File: config.mk
export PLATFORM = ihp-sg13g2
export DESIGN_NAME = dilated_activation_cache
export DESIGN_NICKNAME = d
export VERILOG_FILES = /design/src/rtl/cdcc_pkg.sv /design/src/rtl/cache_ring_buffer.sv /design/src/rtl/dilated_activation_cache.sv
export SDC_FILE = /design/constraint.sdc
export NUM_CORES = 1
export LEC_CHECK = 0
export BUFFER_PORTS_ARGS = -buffer_cell sg13g2_buf_2
export CORE_MARGIN = 18
export CORE_UTILIZATION = 40
export DETAILED_ROUTE_END_ITERATION = 12
export MAX_ROUTING_LAYER = Metal4
export PLACE_DENSITY = 0.63
export SLEW_MARGIN = 20
export SYNTH_ARGS = -nofsm -noshare
export SYNTH_HDL_FRONTEND = slang
export SYNTH_SLANG_ARGS = --single-unit
File: constraint.sdc
create_clock -name clk -period 6.4 [get_ports clk]
set_input_delay 1.28 -clock clk [delete_from_list [all_inputs] [get_ports clk]]
set_output_delay 1.28 -clock clk [all_outputs]
set_load 0.05 [all_outputs]
File: src/rtl/cdcc_pkg.sv
// Shared definitions for the dilated convolution cache and its downstream
// convolution stages: default sample width and the cache sequencing states.
package cdcc_pkg;

  localparam int DEFAULT_W = 16;

  typedef enum logic [1:0] {
    ST_IDLE   = 2'd0,
    ST_WRITE  = 2'd1,
    ST_OUTPUT = 2'd2
  } cache_state_e;

endpackage

File: src/rtl/cache_ring_buffer.sv
// Ring storage for the activation cache: one synchronous write port and three
// asynchronous read ports, each word holding one 4-channel sample {d3,d2,d1,d0}.
// Contents are not reset; the fill counter in the parent masks stale slots.
module cache_ring_buffer
  import cdcc_pkg::*;
#(
  parameter int W     = DEFAULT_W,
  parameter int DEPTH = 4,
  parameter int PW    = 2
) (
  input  logic            clk,
  input  logic            we_i,
  input  logic [PW-1:0]   waddr_i,
  input  logic [4*W-1:0]  wdata_i,
  input  logic [PW-1:0]   raddr0_i,
  input  logic [PW-1:0]   raddr1_i,
  input  logic [PW-1:0]   raddr2_i,
  output logic [4*W-1:0]  rdata0_o,
  output logic [4*W-1:0]  rdata1_o,
  output logic [4*W-1:0]  rdata2_o
);

  logic [4*W-1:0] mem_q [DEPTH];

  // Single write port, written once per accepted sample.
  always_ff @(posedge clk) begin
    if (we_i) mem_q[waddr_i] <= wdata_i;
  end

  assign rdata0_o = mem_q[raddr0_i];
  assign rdata1_o = mem_q[raddr1_i];
  assign rdata2_o = mem_q[raddr2_i];

endmodule

File: src/rtl/dilated_activation_cache.sv
// Dilated activation cache: keeps the last 3*DILATION+1 four-channel samples
// and presents four taps x[t], x[t-D], x[t-2D], x[t-3D] per accepted sample.
// Taps referring to never-written slots read as zero.
// Optional build macro CACHE_WARMUP_HOLD_EN: suppresses out_v until the cache
// holds a full window (first pulse for sample index 3*DILATION).
module dilated_activation_cache
  import cdcc_pkg::*;
#(
  parameter int W        = DEFAULT_W,
  parameter int DILATION = 1
) (
  input  logic                clk,
  input  logic                rst,
  input  logic signed [W-1:0] inp_d0,
  input  logic signed [W-1:0] inp_d1,
  input  logic signed [W-1:0] inp_d2,
  input  logic signed [W-1:0] inp_d3,
  input  logic                inp_v,
  output logic signed [W-1:0] a0_d0,
  output logic signed [W-1:0] a0_d1,
  output logic signed [W-1:0] a0_d2,
  output logic signed [W-1:0] a0_d3,
  output logic signed [W-1:0] a1_d0,
  output logic signed [W-1:0] a1_d1,
  output logic signed [W-1:0] a1_d2,
  output logic signed [W-1:0] a1_d3,
  output logic signed [W-1:0] a2_d0,
  output logic signed [W-1:0] a2_d1,
  output logic signed [W-1:0] a2_d2,
  output logic signed [W-1:0] a2_d3,
  output logic signed [W-1:0] a3_d0,
  output logic signed [W-1:0] a3_d1,
  output logic signed [W-1:0] a3_d2,
  output logic signed [W-1:0] a3_d3,
  output logic                out_v,
  output logic                busy,
  output logic                overrun
);

  localparam int DEPTH = 3 * DILATION + 1;
  localparam int PW    = $clog2(DEPTH);
  localparam logic [PW-1:0] FILL_MAX = PW'(3 * DILATION);
  localparam logic [PW-1:0] PTR_LAST = PW'(DEPTH - 1);

  cache_state_e   state_q;
  logic [PW-1:0]  wr_ptr_q, wr_ptr_d;
  logic [PW-1:0]  fill_q, fill_d;
  logic [4*W-1:0] in_q;
  logic [4*W-1:0] tap_q [4];
  logic [4*W-1:0] tap_d [4];
  logic [4*W-1:0] rd    [3];
  logic [PW-1:0]  raddr [3];
  logic           out_v_q, busy_q, overrun_q;
  logic           pulse_d;
  logic           ring_we;

  // (ptr - off) mod DEPTH; off never exceeds DEPTH-1 so one correction suffices.
  // When DEPTH is a power of two the PW-bit wrap of DEPTH to zero is still exact.
  function automatic logic [PW-1:0] tap_addr(input logic [PW-1:0] ptr,
                                             input logic [PW-1:0] off);
    if (ptr >= off) return ptr - off;
    else            return ptr + (PW'(DEPTH) - off);
  endfunction

  assign ring_we = (state_q == ST_WRITE);

  cache_ring_buffer #(
    .W     (W),
    .DEPTH (DEPTH),
    .PW    (PW)
  ) u_ring (
    .clk      (clk),
    .we_i     (ring_we),
    .waddr_i  (wr_ptr_q),
    .wdata_i  (in_q),
    .raddr0_i (raddr[0]),
    .raddr1_i (raddr[1]),
    .raddr2_i (raddr[2]),
    .rdata0_o (rd[0]),
    .rdata1_o (rd[1]),
    .rdata2_o (rd[2])
  );

  // Tap addresses, zero-masking of unwritten slots, and pointer/fill advance.
  always_comb begin
    for (int k = 0; k < 3; k++) begin
      raddr[k] = tap_addr(wr_ptr_q, PW'((3 - k) * DILATION));
      tap_d[k] = (fill_q < PW'((3 - k) * DILATION)) ? '0 : rd[k];
    end
    tap_d[3] = in_q;
    wr_ptr_d = (wr_ptr_q == PTR_LAST) ? '0 : wr_ptr_q + 1'b1;
    fill_d   = (fill_q == FILL_MAX) ? fill_q : fill_q + 1'b1;
`ifdef CACHE_WARMUP_HOLD_EN
    pulse_d  = (fill_q == FILL_MAX);
`else
    pulse_d  = 1'b1;
`endif
  end

  // Input sample register; pure data, loaded when a sample is accepted.
  always_ff @(posedge clk) begin
    if (state_q == ST_IDLE && inp_v) in_q <= {inp_d3, inp_d2, inp_d1, inp_d0};
  end

  // Sequencer IDLE -> WRITE -> OUTPUT -> IDLE with registered flags and taps.
  always_ff @(posedge clk or posedge rst) begin
    if (rst) begin
      state_q   <= ST_IDLE;
      wr_ptr_q  <= '0;
      fill_q    <= '0;
      out_v_q   <= 1'b0;
      busy_q    <= 1'b0;
      overrun_q <= 1'b0;
      for (int k = 0; k < 4; k++) tap_q[k] <= '0;
    end else begin
      case (state_q)
        ST_IDLE: begin
          out_v_q <= 1'b0;
          if (inp_v) begin
            state_q <= ST_WRITE;
            busy_q  <= 1'b1;
          end
        end
        ST_WRITE: begin
          for (int k = 0; k < 4; k++) tap_q[k] <= tap_d[k];
          wr_ptr_q <= wr_ptr_d;
          fill_q   <= fill_d;
          out_v_q  <= pulse_d;
          state_q  <= ST_OUTPUT;
          busy_q   <= 1'b1;
          if (inp_v) overrun_q <= 1'b1;
        end
        ST_OUTPUT: begin
          out_v_q <= 1'b0;
          state_q <= ST_IDLE;
          busy_q  <= 1'b0;
          if (inp_v) overrun_q <= 1'b1;
        end
        default: begin
          out_v_q <= 1'b0;
          state_q <= ST_IDLE;
          busy_q  <= 1'b0;
        end
      endcase
    end
  end

  assign out_v   = out_v_q;
  assign busy    = busy_q;
  assign overrun = overrun_q;

  assign a0_d0 = tap_q[0][W-1:0];
  assign a0_d1 = tap_q[0][2*W-1:W];
  assign a0_d2 = tap_q[0][3*W-1:2*W];
  assign a0_d3 = tap_q[0][4*W-1:3*W];
  assign a1_d0 = tap_q[1][W-1:0];
  assign a1_d1 = tap_q[1][2*W-1:W];
  assign a1_d2 = tap_q[1][3*W-1:2*W];
  assign a1_d3 = tap_q[1][4*W-1:3*W];
  assign a2_d0 = tap_q[2][W-1:0];
  assign a2_d1 = tap_q[2][2*W-1:W];
  assign a2_d2 = tap_q[2][3*W-1:2*W];
  assign a2_d3 = tap_q[2][4*W-1:3*W];
  assign a3_d0 = tap_q[3][W-1:0];
  assign a3_d1 = tap_q[3][2*W-1:W];
  assign a3_d2 = tap_q[3][3*W-1:2*W];
  assign a3_d3 = tap_q[3][4*W-1:3*W];

endmodule

; ---- Yosys cells after proc, flatten, opt, wreduce, memory -nomap -nowiden
; Memories as Yosys holds them, arrays and structs flattened.
; Cells that the tools add are included.
[totals]
register_bits = 329
mem_bits_rw = 256
input_bits = 67
mem_count = 1
[mem_list]
columns = name, depth, width, rd, rd_clocked_by_memory_dff, write_ports, line_no
row1 = u_ring.mem_q, 4, 64, 3, 0, 1, cache_ring_buffer.sv:23  ; logic [4*W-1:0] mem_q [DEPTH];
[classes]
addsub = 7
order_cmp = 6
eq_ne = 5
muxes = 13
bitwise = 1
n_reduce_logical = 5
[op_table]
columns = op, n
row1 = two-way mux 64 bit, 3
row2 = two-way mux 2 bit, 5
row3 = "equality test 2 bit, second input constant", 3
row4 = "adder 2 x 1 -> 2 bit, second input constant", 2
row5 = "adder 2 bit, second input constant", 2
row6 = ">= comparator 2 bit, second input constant", 2
row7 = "less-than comparator 2 bit, second input constant", 2
row8 = case mux 2 bit (2 select lines), 1
row9 = AND reduction 2 bit, 2
row10 = "subtractor 2 bit, second input constant", 2
row11 = two-way mux 1 bit, 3
row12 = "equality test 2 x 1 -> 1 bit, second input constant", 1
row13 = ">= comparator 2 x 1 -> 1 bit, second input constant", 1
row14 = logical NOT 2 bit, 1
row15 = "less-than comparator 2 x 1 -> 1 bit, second input constant", 1
row16 = "inequality test 2 bit, second input constant", 1
row17 = case mux 1 bit (2 select lines), 1
row18 = OR reduction 2 bit, 1
row19 = "subtractor 2 x 1 -> 2 bit, second input constant", 1
row20 = logical AND 1 bit, 1
row21 = inverter 1 bit, 1

; ---- Depth between registers and ports, before layout
; Gate-level depths: netlist of run 1.
; An unclocked memory read counts as a cell.
[logic_depth]
ltp_word = 4
mapped_depth = 8
ltp_nobuf = 4

; ---- Modules after synthesis
; Synthesis of run 1 repeated with hierarchy kept, for this count alone.
[unflattened]
cells_unflattened = 1904
area_unflattened_um2 = 50048.4
[by_module_without_submodules]
columns = module, n_inst, cells_each, area_per_inst_um2
row1 = cache_ring_buffer, 1, 781, 26334.2
row2 = dilated_activation_cache, 1, 1123, 23714.2

; ---- Worst setup path after synthesis of run 1
; Ideal clock, no wire load.
[synth_path]
path_kind = input port to flip-flop
startpoint = input port inp_v
endpoint = register in_q[10]
setup_time_ps = 122
arrival_time_ps = 1838
t_required_ps = 6278
path_slack_ps = 4440
stages = 5
n_path_buf = 2
path_cell_list = inv_1 > nor3_2 > buf_4 > buf_2 > mux2_1
[synth_between]
elab_chain_len = 1
[synth_rtl]
columns = element, line_no
row1 = "start, declared", dilated_activation_cache.sv:18  ; input logic inp_v,
row2 = logical AND 1 bit, dilated_activation_cache.sv:102  ; if (state_q == ST_IDLE && inp_v) in_q <= {inp_d3, inp_d2, inp_d1, inp_d0};
row3 = "end signal, assigned", dilated_activation_cache.sv:102
row4 = "end, declared", dilated_activation_cache.sv:48  ; logic [4*W-1:0] in_q;
; Every way passes these cells.
; A chain may end at the register's enable or synchronous reset.

; ---- Worst setup path after layout of run 1
[layout_path]
startpoint = input port inp_v
endpoint = register in_q[45]
; Same word-level chain as after synthesis.

==> summary.txt, run 1 <==
Worst setup path
  • Crit path from: inp_v
  • CP Class: in -> reg
  • Worst path bufs/invs: 6
  • Worst setup path end: in_q[45]
  • Critical path cell sequence: buf_2 -> inv_1 -> nor3_2 -> buf_1 -> buf_1 -> buf_1 -> buf_1 -> mux2_1
  • RR Endpoint: a2_d0[8]
  • CP most frequent cell: buf_1
  • CP Capture Type: register
  • CP max-delay cell: buf_1
  • Worst Setup Start Kind: input pin
  • Reg2Reg Setup Slack: about 3700 ps
  • R2R cell count: 9
  • WP data arrival: 3050 ps
  • CP delay by family, top: buffers and inverters
  • Cell depth of the worst setup path: 8
  • Critical Path Max Stage Delay: about 310 ps
  • Worst r2r src: wr_ptr_q[1]
  • CP max FO: 8
  • CP required: about 6600 ps

Drt
  • Initial DRC Count: 738
  • Vias/cell: ~6
  • Drt total wl: between 90000 and 100000 um
  • Total vias in the final route: around 16k
  • Metal2 WL: just over 50000 um
  • Antenna viol nets, final: 0
  • Metal3 WL: ~43000 um
  • DR pass1 iterations: 4
  • DR WL Metal4: approximately 560 um
  • Highest Signal Layer: Metal4
  • Mean routed wirelength per cell: around 36 um
  • DR DRC count: 0

Synth
  • Library cells used by synthesis: 25
  • Mapped Cells: about 1.9k
  • Synthesized flop and latch total: ~600
  • Yosys warns: 1
  • Register area share after synthesis: 0.572
  • Synthesized area per cell: 26.4 sq um
  • Mapped cell area: ~50000 sq um

STA
  • Tightest Pin Transition: roughly 550 ps
  • Final Hold Vio Count: 0
  • Skew final: approximately 33 ps
  • Rel. slew slack: 0.779
  • F_max: about 360 MHz
  • Final period util: 0.440
  • Slew Limit Fails: 0
  • Tmin final: about 2800 ps
  • Setup-failing EPs final: 0
  • RSZ-0062 raised after global routing: false
  • Max-fanout violation count: 1
  • TNS Setup: 0 ps

Power
  • Pleak: about 4500 nW
  • PwrDens: around 290 nW/um^2
  • Max VDD drop: about 4.4 mV

Floorplanning
  • Core area: ~120000 sq um
  • Rows: 93
  • Die area: 152000 sq um
  • Chip height: between 300 and 400 um
  • Top-Level Pins: roughly 330
  • Initial Util: 0.403
  • N_taps: 0
  • Die width: about 390 um

Worst hold path
  • HP Class: reg -> reg

CTS
  • Hold Buf Count CTS: 0
  • H-tree Lvls: 4
  • CTS-repair resized insts: 0
  • Clock tree buffer depth: 3
  • Cts bufs inserted: a little over 90
  • CTS clk-pin slew, worst paths: ~20 ps
  • CTS root buf: buf_16
  • CTS tree: done
  • Worst-Skew Late Latency: between 300 and 400 ps
  • Post-CTS setup buffer count: 0
  • # clock sinks: roughly 590

Global route
  • Pin count of the biggest net entering global routing: 17
  • Initial antenna violation count: 0
  • Total GRT Usage: 0.111
  • Global-route wire length before repair: roughly 140000 um
  • Grt ovf: 0
  • Vias in the first global route: about 18k

Place
  • HPWL after DPL: around 73000 um
  • PortBufs: 325
  • Final GP Congestion: ~0.66
  • Placed inst area: around 54000 sq um

Cells and area
  • Reg area: ~29000 sq um
  • Area growth syn-to-layout: 17.2%
  • Final Util: 0.473
  • Final net count: about 2.7k
  • Commonest non-fill, non-tap cell in the layout: dfrbpq_1
  • Share of layout cells above drive strength 1: 0.160
  • # diodes: 0
  • Footprint of the multi-input gates: around 18000 sq um
  • Most frequent cells in the layout: 585 x dfrbpq_1, 384 x mux2_1, 325 x buf_2
  • Max reg flops: about 260
  • Final Cell Area: 58700 sq um
  • Fillers: ~6.8k
  • Top flop regs: u_ring.mem_q: 256 flops, in_q: 64 flops
  • Largest Register: u_ring.mem_q

Job
  • Count of max-cap constraint violations: 0

Outcome
  • Violations in the final reports: max-fanout violations
  • Status: finished with violations
metrics by stage:
stage | hold slack (ps) | setup slack, ps | instances | power, mW
finish | 281 | 3580 | 2668 | 16.9
global route | 296 | 3380 | 2668 | 17.6
CTS | 284 | 3630 | 2668 | 17.1
detailed placement | 277 | 3200 | 2569 | 13.7
global placement | 273 | 3260 | 2569 | 13.6
floorplan | 306 | 437 | 2218 | 12.3
synth_stat cells:
master    instances  share of area
a21oi_2           1        0.00029
and2_1           64          0.012
buf_4            34         0.0099
o21ai_1         130          0.024
nand2b_1          2        0.00036
mux2_1          384           0.14
nand3b_1          2        0.00051
nor3_1            2        0.00036
nand3_1           1        0.00018
nor2_1            3        0.00043
nor3_2            2        0.00065
nor2b_1           1        0.00018
tiehi             1        0.00014
buf_2            49         0.0089
nand2_1         129          0.019
xnor2_1           2        0.00058
a21oi_1           1        0.00018
mux4_1          192           0.15
buf_8            27          0.013
inv_8             1        0.00036
inv_1           134          0.015
buf_16           13          0.012
a21o_1           64          0.016
dfrbpq_1        585           0.57
buf_1            75          0.011
where the power goes:
part / internal (mW) / total, mW / switching, mW
Clock: 2.22 / 3.34 / 1.12
Combinational: 2.72 / 5.48 / 2.76
Sequential: 7.18 / 8.10 / 0.923
Total: 12.1 / 16.9 / 4.81
layer usage:
layer | vias to the layer above | global-route usage
Metal3 | 93 | 0.133
Metal2 | 7692 | 0.194
Metal1 | 8608 | -
Metal4 | 0 | 0
Metal5 | - | -
worst min path at each step:
stage                            from           to  slack, ps  cells after the start
after global placement       a0_d3[7]     a0_d3[7]        270                      2
after global routing      wr_ptr_q[0]  wr_ptr_q[1]        300                      2
after floorplan             fill_q[1]    fill_q[1]        310                      2
final                        a1_d3[8]     a1_d3[8]        280                      2
after detailed placement     a1_d3[3]     a1_d3[3]        280                      2
after CTS                   a1_d0[14]    a1_d0[14]        280                      2
final cells by class:
type,instances,share of cell area
clock buffers,98,0.0757
repair buffers,549,0.0779
inverters,135,0.0127
clock inverters,1,0.0000927
multi-input cells,980,0.306
tie cells,320,0.0395
flip-flops and latches,585,0.488
cell families after synthesis:
| family | after synthesis | synth area share |
|---|---|---|
| AOI/OAI and AO/OA | 196 | 0.0402 |
| xor gates and xnor gates | 2 | 0.000579 |
| buffers and inverters | 333 | 0.0690 |
| DFF | 585 | 0.572 |
| muxes | 576 | 0.285 |
| other | 1 | 0.000145 |
| and+or+nand+nor | 206 | 0.0330 |
tightest hold or removal path, delay by kind of cell (launching register included):
kind	cells	cell delay (ps)
compound gates	1	40
flops	1	170
simple gates	1	40
Note: power is estimated with default switching activity, not from simulation.
==> run 2: changes to the inputs <==
--- a/config.mk
+++ b/config.mk
@@ -5,12 +5,13 @@
 export SDC_FILE = /design/constraint.sdc
 export NUM_CORES = 1
 export LEC_CHECK = 0
+export ABC_AREA = 1
 export BUFFER_PORTS_ARGS = -buffer_cell sg13g2_buf_2
 export CORE_MARGIN = 18
 export CORE_UTILIZATION = 40
 export DETAILED_ROUTE_END_ITERATION = 12
 export MAX_ROUTING_LAYER = Metal4
-export PLACE_DENSITY = 0.63
+export PLACE_DENSITY = 0.64
 export SLEW_MARGIN = 20
 export SYNTH_ARGS = -nofsm -noshare
 export SYNTH_HDL_FRONTEND = slang
==> constraint.sdc (replaced) <==
create_clock -name clk -period 2.39 [get_ports clk]
set_input_delay 0.478 -clock clk [delete_from_list [all_inputs] [get_ports clk]]
set_output_delay 0.478 -clock clk [all_outputs]
set_load 0.05 [all_outputs]
==> run 2 against run 1 <==
  * The run still ends with max-fanout violations unresolved
  * Worst setup slack got worse by 3100 ps
  * Hold slack got worse by 12 ps
  * Synthesized cell count increased by 90%
  * Global-route usage increased by 1.6 points
  * Area after synthesis increased by 5.6%
  * Via count increased by 46%
  * Register-to-register slack got worse by 3100 ps
  * Count of clock-buffer cells in the layout unchanged
  * Non-clock buffer count increased by 169
  * Combinational power increased to 2.7 times the previous value
  * Critical endpoint is now a0_d1[14]
  * Largest power group unchanged
==> summary.txt, run 2 <==
Outcome
  • Status: finished with violations (unchanged)
  • Violations in the final reports: max-fanout violations (unchanged)

Cells and area
  • Largest Register: u_ring.mem_q (unchanged)
  • Top flop regs: u_ring.mem_q: 256 flops, in_q: 64 flops (unchanged)
  • Share of layout cells above drive strength 1: 0.104 (was 0.160)
  • Most frequent cells in the layout: 1604 x nand2_1, 585 x dfrbpq_1, 356 x buf_1 (was 585 x dfrbpq_1, 384 x mux2_1, 325 x buf_2)
  • Area growth syn-to-layout: 17.4% (was 17.2%)
  • # diodes: 0 (unchanged)
  • Max reg flops: 256 (unchanged)
  • Commonest non-fill, non-tap cell in the layout: nand2_1 (was dfrbpq_1)
  • Final net count: 4571 (was 2729)

Floorplanning
  • Die width: 400 um (was 390 um)
  • Top-Level Pins: 326 (unchanged)
  • Rows: 95 (was 93)
  • Die area: 160000 sq um (was 152000 sq um)
  • N_taps: 0 (unchanged)
  • Core area: 130000 sq um (was 124000 sq um)
  • Chip height: 400 um (was 390 um)
  • Initial Util: 0.405 (was 0.403)

Job
  • Count of max-cap constraint violations: 0 (unchanged)

Synth
  • Top-count cell post-synth: nand2_1 (was dfrbpq_1)
  • Synth top area share: 0.542 (was 0.572)
  • Dominant cells by area after synthesis: dfrbpq_1 54%, nand2_1 22%, o21ai_1 5.6%, nor2_1 3.6%, buf_8 3.4% (was dfrbpq_1 57%, mux4_1 15%, mux2_1 14%, o21ai_1 2.4%, nand2_1 1.9%)
  • Mux share of post-synthesis cell area: 0 (was 0.285)
  • Most frequent cells after synthesis: 1604 x nand2_1, 585 x dfrbpq_1, 328 x inv_1 (was 585 x dfrbpq_1, 384 x mux2_1, 192 x mux4_1)
  • Library cells used by synthesis: 20 (was 25)
  • Compound-cell area share of the yosys netlist: 0.0672 (was 0.0402)
  • Mapped Cells: 3599 (was 1899)
  • Yosys warns: 1 (unchanged)
  • Post-synthesis simple-gate area fraction: 0.290 (was 0.0330)
  • Mapped cell area: 52900 sq um (was 50100 sq um)
  • XOR/XNOR share of the synthesized area: 0.000823 (was 0.000579)
  • Main synth FF type: dfrbpq_1 (unchanged)
  • Register area share after synthesis: 0.542 (was 0.572)
  • Main combinational cell family by area after synthesis: simple AND/OR/NAND/NOR gates (was multiplexers)
  • Leading area contributor after synthesis: dfrbpq_1 (unchanged)
  • Synthesized flop and latch total: 585 (unchanged)
  • Synthesized area per cell: 14.7 sq um (was 26.4 sq um)

Drt
  • Metal3 WL: 54200 um (was 43100 um)
  • Mean routed wirelength per cell: 25.3 um (was 35.7 um)
  • Vias/cell: 5.32 (was 6.14)
  • Metal2 WL: 58300 um (was 51500 um)
  • DR DRC count: 0 (unchanged)
  • DR pass1 iterations: 4 (unchanged)
  • Drt total wl: 114000 um (was 95100 um)
  • Antenna viol nets, final: 0 (unchanged)
  • Initial DRC Count: 934 (was 738)
  • Total vias in the final route: 24.0k (was 16.4k)
  • DR WL Metal4: 1690 um (was 562 um)

Global route
  • Pin count of the biggest net entering global routing: 17 (unchanged)
  • Global-route wire length before repair: 173000 um (was 143000 um)
  • Total GRT Usage: 0.127 (was 0.111)
  • Vias in the first global route: 24.8k (was 18.4k)
  • Grt ovf: 0 (unchanged)
  • Initial antenna violation count: 0 (unchanged)

Worst hold path
  • HP Class: reg -> reg (unchanged)
  • Hold Crit Start: state_q[1] (was a1_d3[8])
  • Min-Delay Path Depth: 1 (was 2)
  • Worst hold endpoint: busy (was a1_d3[8])

Power
  • PwrDens: 708 nW/um^2 (was 288 nW/um^2)
  • Power Total: 44.0 mW (was 16.9 mW)
  • Pleak: 4590 nW (was 4530 nW)
  • Max VDD drop: 29.3 mV (was 4.42 mV)

STA
  • Hold slack: 269 ps (was 281 ps)
  • RSZ-0062 raised after global routing: false (unchanged)
  • F_max: 538 MHz
  • Tightest Pin Transition: 603 ps (was 554 ps)
  • Max-fanout violation count: 1 (unchanged)
  • Final Hold Vio Count: 0 (unchanged)
  • Rel. slew slack: 0.760 (was 0.779)
  • Tmin final: 1860 ps
  • Skew final: 45.8 ps (was 33.0 ps)
  • Final period util: 0.778
  • TNS Setup: 0 ps (unchanged)
  • Slew Limit Fails: 0 (unchanged)
  • Setup-failing EPs final: 0 (unchanged)

CTS
  • Hold Buf Count CTS: 0 (unchanged)
  • Post-CTS setup buffer count: 0 (unchanged)
  • Clock tree buffer depth: 3 (unchanged)
  • Cts bufs inserted: 91 (unchanged)
  • CTS-repair resized insts: 0 (unchanged)
  • CTS root buf: buf_16 (unchanged)
  • H-tree Lvls: 4 (unchanged)
  • # clock sinks: 585 (unchanged)
  • CTS tree: done (unchanged)
  • Worst-Skew Late Latency: 370 ps (was 360 ps)
  • CTS clk-pin slew, worst paths: 30 ps (was 20 ps)

Worst setup path
  • CP required: 2610 ps (was 6630 ps)
  • Reg2Reg Setup Slack: 530 ps (was 3650 ps)
  • WP data arrival: 2070 ps (was 3050 ps)
  • CP Capture Type: register (unchanged)
  • CP Class: reg -> reg (was in -> reg)
  • CP max-delay cell: xnor2_1 (was buf_1)
  • CP delay by family, top: buffers and inverters (unchanged)
  • CP most frequent cell: buf_1 (unchanged)
  • Worst path bufs/invs: 4 (was 6)
  • Worst r2r src: wr_ptr_q[0] (was wr_ptr_q[1])
  • Critical Path Max Stage Delay: 390 ps (was 310 ps)
  • RR Endpoint: a0_d1[14] (was a2_d0[8])
  • Worst Setup Start Kind: register (was input pin)
  • Critical path cell sequence: buf_1 -> xnor2_1 -> buf_2 -> buf_1 -> buf_1 -> nand2_1 -> nand3_1 -> nand2_1 (was buf_2 -> inv_1 -> nor3_2 -> buf_1 -> buf_1 -> buf_1 -> buf_1 -> mux2_1)
  • R2R cell count: 8 (was 9)
  • CP max FO: 8 (unchanged)

Place
  • PortBufs: 325 (unchanged)
  • HPWL after DPL: 90500 um (was 73200 um)
  • Final GP Congestion: 0.689 (was 0.661)
-- run 2: changes by cell type after synthesis, moves of 69 or more --
| cell | delta |
|---|---|
| nand2_1 | +1475 |
| mux2_1 | -384 |
| nor2_1 | +256 |
| o21ai_1 | +196 |
| inv_1 | +194 |
| nand3_1 | +194 |
| mux4_1 | -192 |
| buf_1 | -69 |
-- run 2: stage by stage --
stage	setup WS, ps	cell area (sq um)	instances	utilization
after floorplan	542	55200	3918	-
after global placement	567	57700	4411	0.442
after detailed placement	519	57700	4411	0.442
after CTS	522	62100	4510	0.476
after global routing	211	62100	4510	0.476
final	531	62100	4510	0.476
-- run 2: layer usage --
layer / share of wire / GRT usage
Metal3: 0.47 / 0.160
Metal5: 0 / -
Metal2: 0.51 / 0.213
Metal4: 0.015 / 0.000970
-- run 2: final cells by class --
type                            instances  area, sq um
Inverter                              332         1830
Fill cell                            7834        68400
Sequential cell                       585        28700
Clock inverter                          1         5.44
Clock buffer                           98         4450
Multi-Input combinational cell       2456        18900
Tie cell                              320         2320
Timing Repair Buffer                  718         5940
-- run 2: worst max-delay path by stage --
stage	start	to	slack, ps	cells past startpoint
2_1_floorplan	rst	a0_d0[0]	540	1
4_1_cts	state_q[0]	u_ring.mem_q[1][0]	520	6
3_5_place_dp	wr_ptr_q[0]	a0_d1[14]	520	8
6_report	wr_ptr_q[0]	a0_d1[14]	530	8
3_3_place_gp	wr_ptr_q[0]	a0_d1[15]	570	8
5_1_grt	wr_ptr_q[0]	a0_d1[14]	210	8
-- run 2: where the power goes --
part	total, mW	internal [mW]	switching, mW
Combinational	14.8	4.46	10.3
Clock	8.98	5.95	3.03
Sequential	20.2	18.8	1.39
Total	44.0	29.2	14.8
-- run 2: worst reg2reg max path, delay by kind of cell, from the launching register on --
family | cells | stage delay [ps]
xor+xnor | 1 | 390
buf+inv | 4 | 830
flops | 1 | 280
simple gates | 3 | 200
-- run 2: kinds of logic after synthesis --
group | Yosys count
simple gates | 2061
flops | 585
buf+inv | 557
compound gates | 392
xor+xnor | 3
other cells | 1
==> run 3: changes to the inputs <==
==> constraint.sdc (replaced) <==
create_clock -name clk -period 1.6 [get_ports clk]
set_input_delay 0.32 -clock clk [delete_from_list [all_inputs] [get_ports clk]]
set_output_delay 0.32 -clock clk [all_outputs]
set_load 0.05 [all_outputs]
==> run 3 against run 2 <==
  * The flow still finishes with violations (max-fanout violations)
  * Sequential power up 49%
  * Largest cell class unchanged
  * Final cell count up 0.84%
  * Flip-flop and latch count unchanged
  * Fmax up 30%
  * Clock power up 48%
==> summary.txt, run 3 (synthesis results as in run 2) <==
Outcome
  • Status: finished with violations (unchanged)
  • Violations in the final reports: max-fanout violations (unchanged)

Worst setup path
  • CP Capture Type: register (unchanged)
  • CP most frequent cell: nand2_1 (was buf_1)
  • CP delay by family, top: buffers and inverters (unchanged)
  • WP data arrival: 1660 ps (was 2070 ps)
  • Critical path cell sequence: buf_1 -> buf_1 -> buf_1 -> nand2_1 -> nand2_1 -> nand2_1 -> nand3_1 -> nand2_1 (was buf_1 -> xnor2_1 -> buf_2 -> buf_1 -> buf_1 -> nand2_1 -> nand3_1 -> nand2_1)
  • CP required: 1830 ps (was 2610 ps)
  • Critical Path Max Stage Delay: 260 ps (was 390 ps)
  • CP max-delay cell: dfrbpq_2 (was xnor2_1)
  • CP max FO: 8 (unchanged)
  • Worst Setup Start Kind: register (unchanged)
  • Worst path bufs/invs: 3 (was 4)
  • CP Class: reg -> reg (unchanged)

STA
  • Skew final: 28.7 ps (was 45.8 ps)
  • Slew Limit Fails: 0 (unchanged)
  • TNS Setup: 0 ps (unchanged)
  • Hold slack: 143 ps (was 269 ps)
  • Tmin final: 1430 ps (was 1860 ps)
  • F_max: 699 MHz (was 538 MHz)
  • RSZ-0062 raised after global routing: false (unchanged)
  • Final period util: 0.894 (was 0.778)
  • Final Hold Vio Count: 0 (unchanged)
  • Max-fanout violation count: 1 (unchanged)
  • Tightest Pin Transition: 285 ps (was 603 ps)
  • Setup-failing EPs final: 0 (unchanged)
  • Rel. slew slack: 0.886 (was 0.760)

Cells and area
  • Max reg flops: 256 (unchanged)
  • Top flop regs: u_ring.mem_q: 256 flops, in_q: 64 flops (unchanged)
  • Fillers: 7806 (was 7834)
  • Most frequent cells in the layout: 1603 x nand2_1, 584 x dfrbpq_1, 378 x buf_2 (was 1604 x nand2_1, 585 x dfrbpq_1, 356 x buf_1)
  • Commonest non-fill, non-tap cell in the layout: nand2_1 (unchanged)
  • Largest Register: u_ring.mem_q (unchanged)
  • Area growth syn-to-layout: 18.7% (was 17.4%)
  • # diodes: 0 (unchanged)
  • Final net count: 4609 (was 4571)
  • Share of layout cells above drive strength 1: 0.114 (was 0.104)

Global route
  • Grt ovf: 0 (unchanged)
  • Pin count of the biggest net entering global routing: 17 (unchanged)
  • Initial antenna violation count: 1 (was 0)
  • Vias in the first global route: 25.0k (was 24.8k)
  • Total GRT Usage: 0.128 (was 0.127)
  • Global-route wire length before repair: 173000 um (about the same)

CTS
  • # clock sinks: 585 (unchanged)
  • CTS root buf: buf_16 (unchanged)
  • CTS tree: done (unchanged)
  • Clock tree buffer depth: 3 (unchanged)
  • CTS clk-pin slew, worst paths: 30 ps (about the same)
  • Worst-Skew Late Latency: 360 ps (was 370 ps)
  • Cts bufs inserted: 91 (unchanged)
  • H-tree Lvls: 4 (unchanged)

Power
  • Pleak: 4560 nW (was 4590 nW)
  • PwrDens: 1050 nW/um^2 (was 708 nW/um^2)
  • Power Total: 66.0 mW (was 44.0 mW)
  • Max VDD drop: 40.3 mV (was 29.3 mV)

Drt
  • Initial DRC Count: 1086 (was 934)
  • Drt total wl: 115000 um (was 114000 um)
  • Total vias in the final route: 24.2k (was 24.0k)
  • Antenna viol nets, final: 0 (unchanged)
  • DR pass1 iterations: 5 (was 4)
  • Mean routed wirelength per cell: 25.3 um (about the same)
  • Vias/cell: 5.32 (about the same)
  • DR DRC count: 0 (unchanged)

Place
  • PortBufs: 325 (unchanged)
  • HPWL after DPL: 91400 um (was 90500 um)
  • Final GP Congestion: 0.689 (about the same)

Floorplanning
  • Die area: 160000 sq um (unchanged)
  • Top-Level Pins: 326 (unchanged)
  • Core area: 130000 sq um (unchanged)
  • N_taps: 0 (unchanged)
  • Initial Util: 0.405 (unchanged)
  • Rows: 95 (unchanged)
  • Chip height: 400 um (unchanged)
  • Die width: 400 um (unchanged)

Worst hold path
  • HP Class: in -> reg (was reg -> reg)

Job
  • Count of max-cap constraint violations: 0 (unchanged)
-- run 3: changes by cell type in the layout (fill, tap and decap cells not counted), sizes merged --
cell | before | now
buf | 816 | 852
dlygate4sd3 | 0 | 2
-- run 3: path summary, 6_finish.rpt --
| path | from | endpoint | slack, ps | cells after the start |
|---|---|---|---|---|
| max in group asynchronous | rst | a3_d2[3] | 800 | 5 |
| worst min-delay path | inp_d3[12] | in_q[60] | 140 | 3 |
| min in group asynchronous | rst | a2_d1[5] | 340 | 3 |
| worst min register to register | state_q[1] | busy | 270 | 1 |
| worst max register to register | wr_ptr_q[0] | a2_d0[3] | 170 | 8 |
| worst max-delay path | wr_ptr_q[0] | a2_d0[3] | 170 | 8 |
-- run 3: worst register-to-register path, delay by kind of cell, from the launching register on --
kind	cells	stage delay, ps
buffers and inverters	3	680
and+or+nand+nor	5	360
DFF	1	260
-- run 3: routing by layer --
layer	share of wire	wire length, um	track usage	up-vias
Metal1	-	-	-	13116
Metal4	0.019	2150	0.000131	0
Metal2	0.51	58400	0.214	10747
Metal3	0.47	54300	0.160	335
Metal5	0	0	-	-
-- run 3: through the flow --
stage,area [sq um],utilization,worst slack (ps),std cells
2_1_floorplan,55200,-,496,3918
3_3_place_gp,58300,0.447,-15.3,4445
3_5_place_dp,58300,0.447,-57.2,4445
4_1_cts,62800,0.481,61.8,4546
5_1_grt,62800,0.481,8.80,4548
6_report,62800,0.481,169,4548
-- run 3: final cells by class --
class / count / area, sq um / area share
sequential: 585 / 28700 / 0.456
multi-input combinational: 2456 / 18900 / 0.301
timing repair buffer: 756 / 6600 / 0.105
clock buffer: 98 / 4450 / 0.0708
tie: 320 / 2320 / 0.0370
inverter: 332 / 1840 / 0.0293
clock inverter: 1 / 5.44 / 0.0000867
-- run 3: timing repair --
action | in CTS | in global routing
endpoints found under the setup margin | 31 | 89
setup buffers | 2 | 0
endpoints found under the hold margin | 0 | 2
resized for setup | 0 | 5
pin swaps | 1 | 0
hold buffers | 0 | 2
-- run 3: power by group --
group	switching (mW)	internal (mW)
registers	2.07	28.1
logic	15.5	6.98
clock network	4.46	8.89
total	22.0	43.9
